`config.mk`:
```
export PLATFORM = asap7
export DESIGN_NAME = adc_spi_master
export DESIGN_NICKNAME = d
export VERILOG_FILES = /design/src/rtl/addatone_spi_pkg.sv /design/src/rtl/spi_phase_timer.sv /design/src/rtl/adc_spi_master.sv
export SDC_FILE = /design/constraint.sdc
export NUM_CORES = 1
export LEC_CHECK = 0
export BUFFER_PORTS_ARGS = -buffer_cell BUFx2_ASAP7_75t_R
export CAP_MARGIN = 20
export CORE_MARGIN = 2
export CORE_UTILIZATION = 59
export CORNER = BC
export CTS_BUF_LIST = BUFx8_ASAP7_75t_R
export CTS_CLUSTER_DIAMETER = 5
export DETAILED_ROUTE_END_ITERATION = 6
export GPL_ROUTABILITY_DRIVEN = 0
export PLACE_DENSITY = 0.88
export SETUP_SLACK_MARGIN = 10.0
export SLEW_MARGIN = 20
export SYNTH_ARGS = -nofsm -noshare
export SYNTH_HDL_FRONTEND = slang
export SYNTH_SLANG_ARGS = --single-unit
```
`constraint.sdc`:
```
# times in ps, capacitances in fF
create_clock -name i_Clock -period 210 [get_ports i_Clock]
set_clock_uncertainty 10 [all_clocks]
set_input_delay 10.5 -clock i_Clock [delete_from_list [all_inputs] [get_ports i_Clock]]
set_output_delay 10.5 -clock i_Clock [all_outputs]
set_load 0.5 [all_outputs]
```
`src/rtl/addatone_spi_pkg.sv`:
```
// Shared definitions for the ADC control-link SPI master and its receiver.
package addatone_spi_pkg;

  localparam int ADC_WORD_BITS = 16;
  localparam int ADC_NUM_WORDS = 4;

  typedef enum logic [2:0] {
    ST_IDLE,
    ST_SETUP,
    ST_HIGH,
    ST_LOW,
    ST_HOLD,
    ST_GAP
  } spi_state_t;

  function automatic int max3(input int a, input int b, input int c);
    int m;
    m = (a > b) ? a : b;
    return (m > c) ? m : c;
  endfunction

  // Width that holds 0..max_val-1; never narrower than one bit.
  function automatic int cnt_width(input int max_val);
    return (max_val > 1) ? $clog2(max_val) : 1;
  endfunction

endpackage

```
`src/rtl/spi_phase_timer.sv`:
```
// Loadable down-counter; o_tc is high once the count has reached zero.
// Loading N-1 gives a phase that lasts exactly N cycles.
module spi_phase_timer #(
  parameter int W = 2
) (
  input  logic         i_Clock,
  input  logic         reset,
  input  logic         i_load,
  input  logic [W-1:0] i_load_val,
  output logic         o_tc
);

  logic [W-1:0] r_cnt;

  // Load on request, otherwise count down and park at zero.
  always_ff @(posedge i_Clock) begin
    if (reset) begin
      r_cnt <= '0;
    end else if (i_load) begin
      r_cnt <= i_load_val;
    end else if (r_cnt != '0) begin
      r_cnt <= r_cnt - W'(1);
    end
  end

  assign o_tc = (r_cnt == '0);

endmodule

```
`src/rtl/adc_spi_master.sv`:
```
// SPI master for the ADC control link: CS-framed, SCK idle low, MSB first,
// MOSI only changes while SCK is low so it is stable at every SCK rise.
//
// state    | meaning
// ---------+----------------------------------------------------------
// ST_IDLE  | CS high, waiting for i_Start
// ST_SETUP | CS low, SCK low, first bit on MOSI, CS_SETUP cycles
// ST_HIGH  | SCK high for CLK_DIV cycles (receiver samples here)
// ST_LOW   | SCK low for CLK_DIV cycles, next bit presented on entry
// ST_HOLD  | SCK low after the last bit, MOSI held, CLK_DIV cycles
// ST_GAP   | CS high, still busy, CS_IDLE cycles before Done
module adc_spi_master
  import addatone_spi_pkg::*;
#(
  parameter int CLK_DIV   = 4,
  parameter int WORD_BITS = ADC_WORD_BITS,
  parameter int NUM_WORDS = ADC_NUM_WORDS,
  parameter int CS_SETUP  = 2,
  parameter int CS_IDLE   = 4
) (
  input  logic                           i_Clock,
  input  logic                           reset,
  input  logic                           i_Start,
  input  logic [WORD_BITS*NUM_WORDS-1:0] i_Data,
  output logic                           o_Busy,
  output logic                           o_Done,
  output logic                           o_ADC_Data,
  output logic                           o_ADC_Clock,
  output logic                           o_ADC_CS
);

  localparam int TOTAL_BITS = WORD_BITS * NUM_WORDS;
  localparam int BIT_W      = (TOTAL_BITS > 1) ? $clog2(TOTAL_BITS) : 1;
  localparam int TMR_W      = cnt_width(max3(CLK_DIV, CS_SETUP, CS_IDLE));

  localparam logic [TMR_W-1:0] L_DIV   = TMR_W'(CLK_DIV - 1);
  localparam logic [TMR_W-1:0] L_SETUP = TMR_W'(CS_SETUP - 1);
  localparam logic [TMR_W-1:0] L_IDLE  = TMR_W'(CS_IDLE - 1);
  localparam logic [BIT_W-1:0] L_BITS  = BIT_W'(TOTAL_BITS - 1);

  spi_state_t              r_state;
  spi_state_t              w_state_nxt;
  logic [TOTAL_BITS-1:0]   r_shift;
  logic [BIT_W-1:0]        r_bits_left;
  logic                    r_cs;
  logic                    r_sck;
  logic                    r_mosi;
  logic                    r_busy;
  logic                    r_done;

  logic                    w_tmr_load;
  logic [TMR_W-1:0]        w_tmr_val;
  logic                    w_tmr_tc;
  logic                    w_accept;
  logic                    w_shift;
  logic                    w_cs_release;
  logic                    w_frame_end;
  logic                    w_sck_nxt;

  spi_phase_timer #(.W(TMR_W)) u_timer (
    .i_Clock    (i_Clock),
    .reset      (reset),
    .i_load     (w_tmr_load),
    .i_load_val (w_tmr_val),
    .o_tc       (w_tmr_tc)
  );

  // Next-state decode; every phase change reloads the timer for the new phase.
  always_comb begin
    w_state_nxt  = r_state;
    w_tmr_load   = 1'b0;
    w_tmr_val    = '0;
    w_accept     = 1'b0;
    w_shift      = 1'b0;
    w_cs_release = 1'b0;
    w_frame_end  = 1'b0;
    w_sck_nxt    = r_sck;
    case (r_state)
      ST_IDLE: if (i_Start) begin
        w_accept    = 1'b1;
        w_tmr_load  = 1'b1;
        w_tmr_val   = L_SETUP;
        w_state_nxt = ST_SETUP;
      end
      ST_SETUP: if (w_tmr_tc) begin
        w_tmr_load  = 1'b1;
        w_tmr_val   = L_DIV;
        w_sck_nxt   = 1'b1;
        w_state_nxt = ST_HIGH;
      end
      ST_HIGH: if (w_tmr_tc) begin
        w_tmr_load = 1'b1;
        w_tmr_val  = L_DIV;
        w_sck_nxt  = 1'b0;
        if (r_bits_left == '0) begin
          w_state_nxt = ST_HOLD;
        end else begin
          w_shift     = 1'b1;
          w_state_nxt = ST_LOW;
        end
      end
      ST_LOW: if (w_tmr_tc) begin
        w_tmr_load  = 1'b1;
        w_tmr_val   = L_DIV;
        w_sck_nxt   = 1'b1;
        w_state_nxt = ST_HIGH;
      end
      ST_HOLD: if (w_tmr_tc) begin
        w_tmr_load   = 1'b1;
        w_tmr_val    = L_IDLE;
        w_cs_release = 1'b1;
        w_state_nxt  = ST_GAP;
      end
      ST_GAP: if (w_tmr_tc) begin
        w_frame_end = 1'b1;
        w_state_nxt = ST_IDLE;
      end
      default: w_state_nxt = ST_IDLE;
    endcase
  end

  // State, payload shifter and registered line drivers.
  always_ff @(posedge i_Clock) begin
    if (reset) begin
      r_state     <= ST_IDLE;
      r_shift     <= '0;
      r_bits_left <= '0;
      r_cs        <= 1'b1;
      r_sck       <= 1'b0;
      r_mosi      <= 1'b0;
      r_busy      <= 1'b0;
      r_done      <= 1'b0;
    end else begin
      r_state <= w_state_nxt;
      r_sck   <= w_sck_nxt;
      r_done  <= w_frame_end;
      if (w_accept) begin
        r_shift     <= i_Data;
        r_bits_left <= L_BITS;
        r_mosi      <= i_Data[TOTAL_BITS-1];
        r_cs        <= 1'b0;
        r_busy      <= 1'b1;
      end
      if (w_shift) begin
        r_shift     <= r_shift << 1;
        r_bits_left <= r_bits_left - BIT_W'(1);
        r_mosi      <= r_shift[TOTAL_BITS-2];
      end
      if (w_cs_release) begin
        r_cs   <= 1'b1;
        r_mosi <= 1'b0;
      end
      if (w_frame_end) begin
        r_busy <= 1'b0;
      end
    end
  end

  assign o_ADC_CS    = r_cs;
  assign o_ADC_Clock = r_sck;
  assign o_ADC_Data  = r_mosi;
  assign o_Busy      = r_busy;
  assign o_Done      = r_done;

endmodule

```
==> summary.txt, run 1 <==
CTS Buffer Depth: 2
leakage: 0.0497 uW
worst slack, placed: 14.2 ps
xor and xnor area share after synthesis: 0.270%
Slew Limit Headroom: 70.8%
DRT Pass-1 Iters: 4
via count of the first global-routing pass: 5170
synthesized area: 59.5 sq um
Worst-Margin Slew: 93.3 ps
Rows: 36
achievable frequency: 5.13 GHz
Final setup viols: 0
status: finished clean
post-DP HPWL: 884 microns
area delta synth->final: 29.9%
Synth area leaders: DFFHQNx1 (39%), OA211x2 (14%), AO32x1 (13%), OA21x2 (12%), INVx1 (5.6%)
syn nets: 538
die area: 197 sq um
Mapped Cells: 471
number of H-tree levels: 3
hold depth: 4
area leader, netlist: DFFHQNx1
Clock Sink Count: 79
Hold WC Path Type: input port to flip-flop
RSZ-0062 raised after global routing: false
worst reg-to-reg path cell count: 5
Worst setup SP type: flip-flop
r2r startpoint: r_bits_left[3]
Ys Warns: 1
DR vias/cell: 7.62
GR peak layer: M2
final wirelength: 1560 microns
CP endpoint kind: flip-flop
Sequential Area: 23.0 sq um
Max VDD drop: 0.0125 V
DR DRC count: 0
critical path type: flip-flop to flip-flop
TritonCTS clock tree: built
io pins: 72
number of diodes: 0
part of the cycle the worst path needs: 92.9%
main combinational cell family by area after synthesis: compound AO/OA/AOI/OAI gates
Synth top area share: 38.7%
Chip Height: 14.0 microns
most frequent cells in the layout: BUFx2 (200), DFFHQNx1 (79), INVx1 (77), OA211x2 (71), OA21x2 (68)
Detail Route Antenna Nets: 0
M2 usage: 19.8%
pwr dens: 37000 nW/um^2
Finished Core Util: 79.6%
most common cell after layout, fill and taps aside: BUFx2
largest net degree at the start of global routing: 43
post-synthesis compound-gate area fraction: 41.1%
hold path start: i_Start
first-pass GRT wire length: 2470 microns
Worst-Skew Late Latency: 42 ps
arrival time at the worst endpoint: 218 ps
worst r2r dst: r_shift[8]
Setup TNS Final: 0 ps
total CTS buffers: 9
Layout Nets: 727
GR Overflow Total: 0
clock slew seen by the registers of the worst setup and hold paths: 13 ps
clk root buf: BUFx8
post-synthesis area per instance: 0.126 sq um
GRT Util Overall: 9.38%
Final Worst Setup Slack: 15.0 ps
# Max-Cap Violations: 0
starting density of the core: 61.3%
max-slew violations: 0
Crit Path Max Fanout: 35
Netlist cell types: 32
PortBufs: 71
GR M3 Demand/Resource: 19.4%
simple-gate share of the synthesized area: 7.23%
Post-CTS Resized: 0
Die W: 14.0 microns
Starting DRT DRC Count: 170
share of layout cells above drive strength 1: 60.2%
WP data required: 233 ps
Adder-Cell Fraction of Synth Area: 0%
sequential-to-total area share from yosys stat: 38.7%
Final min period: 195 ps
worst hold slack: 0.0593 ps
vias: 5618
Multi-input gate area: 28.9 sq um
CORE AREA: 97.1 sq um
M4 usage: 2.82%
fillers: 385
Avg WL per Cell: 2.12 microns
Final Hold Fails: 0
FF+latch count, synth: 79
Hold EP: r_state[1]
flop2flop setup slack: 15 ps
[Yosys cell counts]
cell type / n
AO21x1: 6
BUFx6f: 3
AO32x1: 65
AND2x2: 4
BUFx2: 44
INVx1: 76
AND2x4: 1
OR5x1: 2
XNOR2x2: 1
AOI211x1: 2
AND4x1: 2
NAND2x1: 7
OR3x2: 1
AOI221x1: 1
BUFx4f: 1
OA211x2: 71
AO22x1: 1
OAI21x1: 2
AOI21x1: 2
OA21x2: 68
BUFx3: 5
AND4x2: 3
OR2x2: 3
AND3x2: 1
OR4x1: 2
AND3x1: 4
NAND3x1: 1
NAND2x2: 1
DFFHQNx1: 79
NOR2x1: 6
OR3x1: 5
AND5x1: 1
[final cells by class]
type / count / area share (%)
Multi-Input combinational cell: 263 / 37.5
Sequential cell: 79 / 29.8
Timing Repair Buffer: 231 / 23.1
Inverter: 76 / 4.30
Tap cell: 72 / 2.72
Clock buffer: 9 / 2.04
Clock inverter: 7 / 0.623
[logic make-up (layout without fill, tap and decap cells)]
| group | Yosys count | after routing |
|---|---|---|
| xor gates and xnor gates | 1 | 1 |
| and+or+nand+nor | 44 | 44 |
| DFF | 79 | 79 |
| buffers and inverters | 129 | 323 |
| AOI/OAI and AO/OA | 218 | 218 |
[worst max path at each step]
| stage | startpoint | end | slack [ps] | depth (start not counted) |
|---|---|---|---|---|
| 3_3_place_gp | u_timer.r_cnt[0] | r_shift[31] | 16 | 5 |
| 2_1_floorplan | u_timer.r_cnt[0] | r_shift[52] | 14 | 6 |
| 3_5_place_dp | u_timer.r_cnt[0] | r_shift[26] | 14 | 5 |
| 5_1_grt | u_timer.r_cnt[0] | r_shift[34] | 13 | 5 |
| 4_1_cts | u_timer.r_cnt[0] | r_shift[42] | 18 | 5 |
| 6_report | r_bits_left[3] | r_shift[8] | 15 | 5 |
[critical path: stages, from the launching register on]
cell      delay (ps)
DFFHQNx1          43
AND4x2            34
AND3x2            26
BUFx6f            19
OA211x2           28
OA21x2            15
[power by group]
group          internal [uW]  total, uW  switching [uW]
Clock                    208        429             220
Sequential               842        921            79.3
Combinational            710       1510             802
Total                   1760       2860            1100
[what timing repair did]
action | in CTS | in global routing
hold buffers | 123 | 6
setup buffers | 0 | 2
endpoints found under the setup margin | 0 | 5
hold endpoints to repair | 69 | 4
[registers in the layout (all words and copies together) (netlist names)]
name,flops
o_Busy,1
o_ADC_Clock,1
o_ADC_Data,1
u_timer.r_cnt,2
r_bits_left,6
o_Done,1
r_shift,63
r_state,3
o_ADC_CS,1
[through the flow]
step	power (uW)	std cells	instance area, sq um
6_report	2860	737	77.3
5_1_grt	2940	737	77.3
4_1_cts	2820	729	76.7
3_5_place_dp	2350	590	65.6
3_3_place_gp	2340	590	65.6
2_1_floorplan	2190	471	59.5
[per-layer routing]
layer,wire [microns],up-vias
M1,-,2124
M2,498,2918
M3,791,506
M4,193,66
M5,80,4
M6,1,0
M7,0,-
Power figures use the tool's default switching activity.
==> run 2, diff against run 1 <==
--- a/config.mk
+++ b/config.mk
@@ -8,13 +8,13 @@
 export BUFFER_PORTS_ARGS = -buffer_cell BUFx2_ASAP7_75t_R
 export CAP_MARGIN = 20
 export CORE_MARGIN = 2
-export CORE_UTILIZATION = 59
+export CORE_UTILIZATION = 56
 export CORNER = BC
 export CTS_BUF_LIST = BUFx8_ASAP7_75t_R
 export CTS_CLUSTER_DIAMETER = 5
 export DETAILED_ROUTE_END_ITERATION = 6
 export GPL_ROUTABILITY_DRIVEN = 0
-export PLACE_DENSITY = 0.88
+export PLACE_DENSITY = 0.79
 export SETUP_SLACK_MARGIN = 10.0
 export SLEW_MARGIN = 20
 export SYNTH_ARGS = -nofsm -noshare
==> summary.txt, run 2 (synthesis results as in run 1) <==
die area: 205 sq um (+3.8%)
Die W: 14.3 microns (+1.9%)
max-slew violations: 0 (unchanged)
final instance area: 77.7 sq um (+0.60%)
Finished Core Util: 76.2% (-3.3 points)
overall power: 2850 uW (-0.40%)
pwr dens: 36700 nW/um^2 (-0.99%)
Worst-Margin Slew: 69.3 ps (-24.0 ps)
first-pass GRT wire length: 2340 microns (-5.5%)
PortBufs: 71 (unchanged)
Cell Area, Placed: 65.9 sq um (+0.40%)
final wirelength: 1430 microns (-8.5%)
clk root buf: BUFx8
part of the cycle the worst path needs: 95.2% (+2.4 points)
most frequent cells in the layout: BUFx2 (202), INVx1 (78), DFFHQNx1 (76), OA211x2 (71), OA21x2 (68)
TritonCTS clock tree: built
area delta synth->final: 30.7%
Rows: 37 (+2.8%)
Clock Sink Count: 79 (unchanged)
GR Overflow Total: 0 (unchanged)
number of diodes: 0 (unchanged)
worst slack, placed: 9.80 ps (-4.43 ps)
post-DP HPWL: 868 microns (-1.8%)
Final min period: 200 ps (+4.96 ps)
leakage: 0.0502 uW (+1.0%)
via count of the first global-routing pass: 5002 (-3.2%)
total CTS buffers: 9 (unchanged)
Reg with most FFs: r_shift
CORE AREA: 102 sq um (+5.0%)
Setup TNS Final: 0 ps (unchanged)
RSZ-0062 raised after global routing: false
Max VDD drop: 0.0120 V (-4.3%)
WP data required: 233 ps (about the same)
Starting DRT DRC Count: 163 (-4.1%)
largest net degree at the start of global routing: 54 (+26%)
Final setup viols: 0 (unchanged)
DR DRC count: 0 (unchanged)
Hold WC Path Type: input port to flip-flop
clock slew seen by the registers of the worst setup and hold paths: 13 ps (about the same)
Slew Limit Headroom: 78.4% (+7.5 points)
Detail Route Antenna Nets: 0 (unchanged)
Final Worst Setup Slack: 10.0 ps (-4.96 ps)
share of layout cells above drive strength 1: 60.6% (+0.48 points)
CP endpoint kind: flip-flop
DR vias/cell: 7.40 (-2.9%)
status: finished clean
vias: 5491 (-2.3%)
Chip Height: 14.3 microns (+1.9%)
arrival time at the worst endpoint: 223 ps (+5 ps)
critical path type: flip-flop to flip-flop
Final Hold Fails: 0 (unchanged)
Worst-Skew Late Latency: 41 ps (about the same)
max reg flops: 63 (unchanged)
# Max-Cap Violations: 0 (unchanged)
CTS Buffer Depth: 2 (unchanged)
GRT Util Overall: 8.21% (-1.2 points)
Avg WL per Cell: 1.93 microns (-9.1%)
number of H-tree levels: 3 (unchanged)
Worst setup SP type: flip-flop
achievable frequency: 5.00 GHz (-2.5%)
top flop regs: r_shift (63), r_bits_left (6), r_state (3)
starting density of the core: 58.4% (-2.9 points)
most common cell after layout, fill and taps aside: BUFx2
Crit Path Max Fanout: 37 (+5.7%)
io pins: 72 (unchanged)
DRT Pass-1 Iters: 4 (unchanged)
Layout Nets: 730 (+0.41%)
run 2: changes by cell type in the layout (fill, tap and decap cells not counted), sizes merged:
cell / previous run / this run
BUF: 240 / 243
run 2: worst paths after layout:
| path | start | to | depth (start not counted) | slack [ps] |
|---|---|---|---|---|
| worst min register to register | o_ADC_CS | o_ADC_CS | 1 | 29 |
| worst min-delay path | reset | o_Done | 5 | 7 |
| worst max register to register | r_bits_left[3] | r_shift[18] | 5 | 10 |
| worst max-delay path | r_bits_left[3] | r_shift[18] | 5 | 10 |
run 2: final cells by class:
cell class                 instances  area, sq um
multi-input combinational        263         28.9
fill                             477         24.2
sequential                        79         23.1
timing repair buffer             234         18.3
inverter                          76         3.32
tap                               74         2.16
clock buffer                       9         1.57
clock inverter                     7        0.379
run 2: what timing repair did:
item,in CTS,in global routing
hold buffers,123,8
setup buffers,0,2
endpoints found under the hold margin,69,4
resized for setup,0,5
endpoints found under the setup margin,0,34
run 2: routing by layer:
layer,up-vias,track usage [%],wire [microns]
M1,2130,-,-
M2,2858,19.3,515
M3,449,15.7,698
M4,54,2.37,159
M5,0,2.65,57
M6,0,0,0
M7,-,0,0
run 2: power breakdown:
group          internal [uW]  switching, uW
combinational            728            792
clock                    203            206
sequential               846           76.7
run 2: through the flow:
stage                     hold slack [ps]  cells
final                                7.16    742
after global routing                 7.19    742
after detailed placement             20.7    593
after floorplan                      14.8    471
after global placement               20.5    593
after CTS                           -12.0    732
run 2: worst max-delay path, stage by stage (launching register included):
cell	delay [ps]
DFFHQNx1	44
AND4x2	33
AND3x2	25
BUFx6f	18
OA211x2	30
OA21x2	15
==> run 3, diff against run 2 <==
--- a/config.mk
+++ b/config.mk
@@ -8,14 +8,15 @@
 export BUFFER_PORTS_ARGS = -buffer_cell BUFx2_ASAP7_75t_R
 export CAP_MARGIN = 20
 export CORE_MARGIN = 2
-export CORE_UTILIZATION = 56
+export CORE_UTILIZATION = 58
 export CORNER = BC
 export CTS_BUF_LIST = BUFx8_ASAP7_75t_R
 export CTS_CLUSTER_DIAMETER = 5
 export DETAILED_ROUTE_END_ITERATION = 6
 export GPL_ROUTABILITY_DRIVEN = 0
-export PLACE_DENSITY = 0.79
+export PLACE_DENSITY = 0.81
 export SETUP_SLACK_MARGIN = 10.0
+export SKIP_LAST_GASP = 1
 export SLEW_MARGIN = 20
 export SYNTH_ARGS = -nofsm -noshare
 export SYNTH_HDL_FRONTEND = slang
==> summary.txt, run 3 (synthesis results as in run 1) <==
top flop regs: r_shift (63), r_bits_left (6), r_state (3)
DRT Pass-1 Iters: 4 (unchanged)
starting density of the core: 60.9% (+2.6 points)
post-DP HPWL: 874 microns (+0.68%)
Placed Instances: 589 (-0.67%)
Starting DRT DRC Count: 220 (+35%)
Max stage delay cell, worst path: DFFHQNx1
area delta synth->final: 30.0%
DR vias/cell: 7.65 (+3.4%)
pwr dens: 37500 nW/um^2 (+2.3%)
# Max-Cap Violations: 0 (unchanged)
Detail Route Antenna Nets: 0 (unchanged)
Worst-Margin Slew: 82.9 ps (+13.7 ps)
achievable frequency: 5.05 GHz (+1.1%)
Die W: 14.1 microns (-1.3%)
CORE AREA: 97.6 sq um (-4.2%)
fin cells: 734 (-1.1%)
critical-path cell list: NAND2x1, OR3x2, BUFx10, OA211x2, OA21x2
Crit Path Max Fanout: 39 (+5.4%)
status: finished clean
leakage: 0.0500 uW (-0.44%)
die area: 200 sq um (-2.5%)
Final min period: 198 ps (-2.15 ps)
arrival time at the worst endpoint: 225 ps (+2 ps)
GR Overflow Total: 0 (unchanged)
Max VDD drop: 0.0139 V (+16%)
most common cell after layout, fill and taps aside: BUFx2
Rows: 36 (-2.7%)
Avg WL per Cell: 2.11 microns (+9.3%)
largest net degree at the start of global routing: 55 (+1.9%)
Setup TNS Final: 0 ps (unchanged)
PortBufs: 71 (unchanged)
Reg with most FFs: r_shift
CP endpoint kind: flip-flop
io pins: 72 (unchanged)
critical path type: flip-flop to flip-flop
Final Hold Fails: 0 (unchanged)
vias: 5614 (+2.2%)
Finished Core Util: 79.2% (+3.0 points)
RSZ-0062 raised after global routing: false
number of H-tree levels: 3 (unchanged)
part of the cycle the worst path needs: 94.2% (-1.0 points)
Worst setup SP type: flip-flop
Chip Height: 14.1 microns (-1.3%)
TritonCTS clock tree: built
total CTS buffers: 9 (unchanged)
Clock Sink Count: 79 (unchanged)
Layout Nets: 724 (-0.82%)
share of layout cells above drive strength 1: 60.0% (-0.66 points)
worst slack, placed: 14.2 ps (+4.42 ps)
max incr delay on CP: 46 ps (+2 ps)
most frequent cells in the layout: BUFx2 (198), DFFHQNx1 (79), INVx1 (77), OA211x2 (71), OA21x2 (68)
Hold WC Path Type: input port to flip-flop
first-pass GRT wire length: 2490 microns (+6.5%)
GRT Util Overall: 9.22% (+1.0 points)
max-slew violations: 0 (unchanged)
WP data required: 237 ps (+4 ps)
via count of the first global-routing pass: 5167 (+3.3%)
Final setup viols: 0 (unchanged)
clk root buf: BUFx8
final wirelength: 1550 microns (+8.1%)
DR DRC count: 0 (unchanged)
number of diodes: 0 (unchanged)
Worst-Skew Late Latency: 41 ps (about the same)
Slew Limit Headroom: 74.1% (-4.3 points)
Final Worst Setup Slack: 12.1 ps (+2.15 ps)
CTS Buffer Depth: 2 (unchanged)
clock slew seen by the registers of the worst setup and hold paths: 13 ps (about the same)
max reg flops: 63 (unchanged)
run 3: cell count changes in the layout (fill, tap and decap cells not counted), moves of 2 or more:
cell      previous run  this run
INVx3                0         2
BUFx6f              10         8
BUFx10               0         2
DFFHQNx1            76        79
INVx2                5         1
BUFx2              202       198
DFFHQNx2             3         0
run 3: worst max-delay path: cells and delay by family, from the launching register on:
kind | cells | cell delay (ps)
AND/OR/NAND/NOR | 2 | 56
flip-flops | 1 | 46
AO/OA/AOI/OAI | 2 | 45
buffers and inverters | 1 | 29
run 3: what timing repair did:
action                     CTS  global route
hold buffers               123             4
hold endpoints to repair    69             4
setup endpoints to repair    0            38
setup buffers                0             2
gates resized for setup      0             2
run 3: metrics by stage:
step	total power [uW]	hold slack, ps	area, sq um
3_3_place_gp	2340	20.6	65.6
5_1_grt	2980	0.307	77.3
2_1_floorplan	2190	14.8	59.5
6_report	2900	1.24	77.3
3_5_place_dp	2360	21.7	65.6
4_1_cts	2850	-12.1	76.8
run 3: power by group:
| part | total [uW] | switching, uW | leakage (uW) | internal (uW) |
|---|---|---|---|---|
| clock | 450 | 220 | 0.00182 | 229 |
| combinational | 1530 | 813 | 0.0353 | 722 |
| sequential | 916 | 74.1 | 0.0128 | 842 |
| total | 2900 | 1110 | 0.0500 | 1790 |
run 3: final cells by class:
cell class	count	area, sq um
multi-input cells	263	28.9
flip-flops and latches	79	23.0
fillers	417	20.3
repair buffers	228	17.8
inverters	76	3.32
well taps	72	2.10
clock buffers	10	1.75
clock inverters	6	0.437
run 3: metal layers:
layer  routed length [microns]  track usage (%)
M4                         172             2.30
M3                         782             19.2
M6                           0                0
M2                         518             19.9
M5                          73             3.20
M7                           0                0
run 3: final timing paths:
kind	from	end	slack [ps]	depth (start not counted)
hold reg to reg	o_ADC_CS	o_ADC_CS	26	1
hold / removal	i_Start	r_state[1]	1	4
setup / recovery	r_state[2]	r_shift[14]	12	5
setup reg to reg	r_state[2]	r_shift[14]	12	5
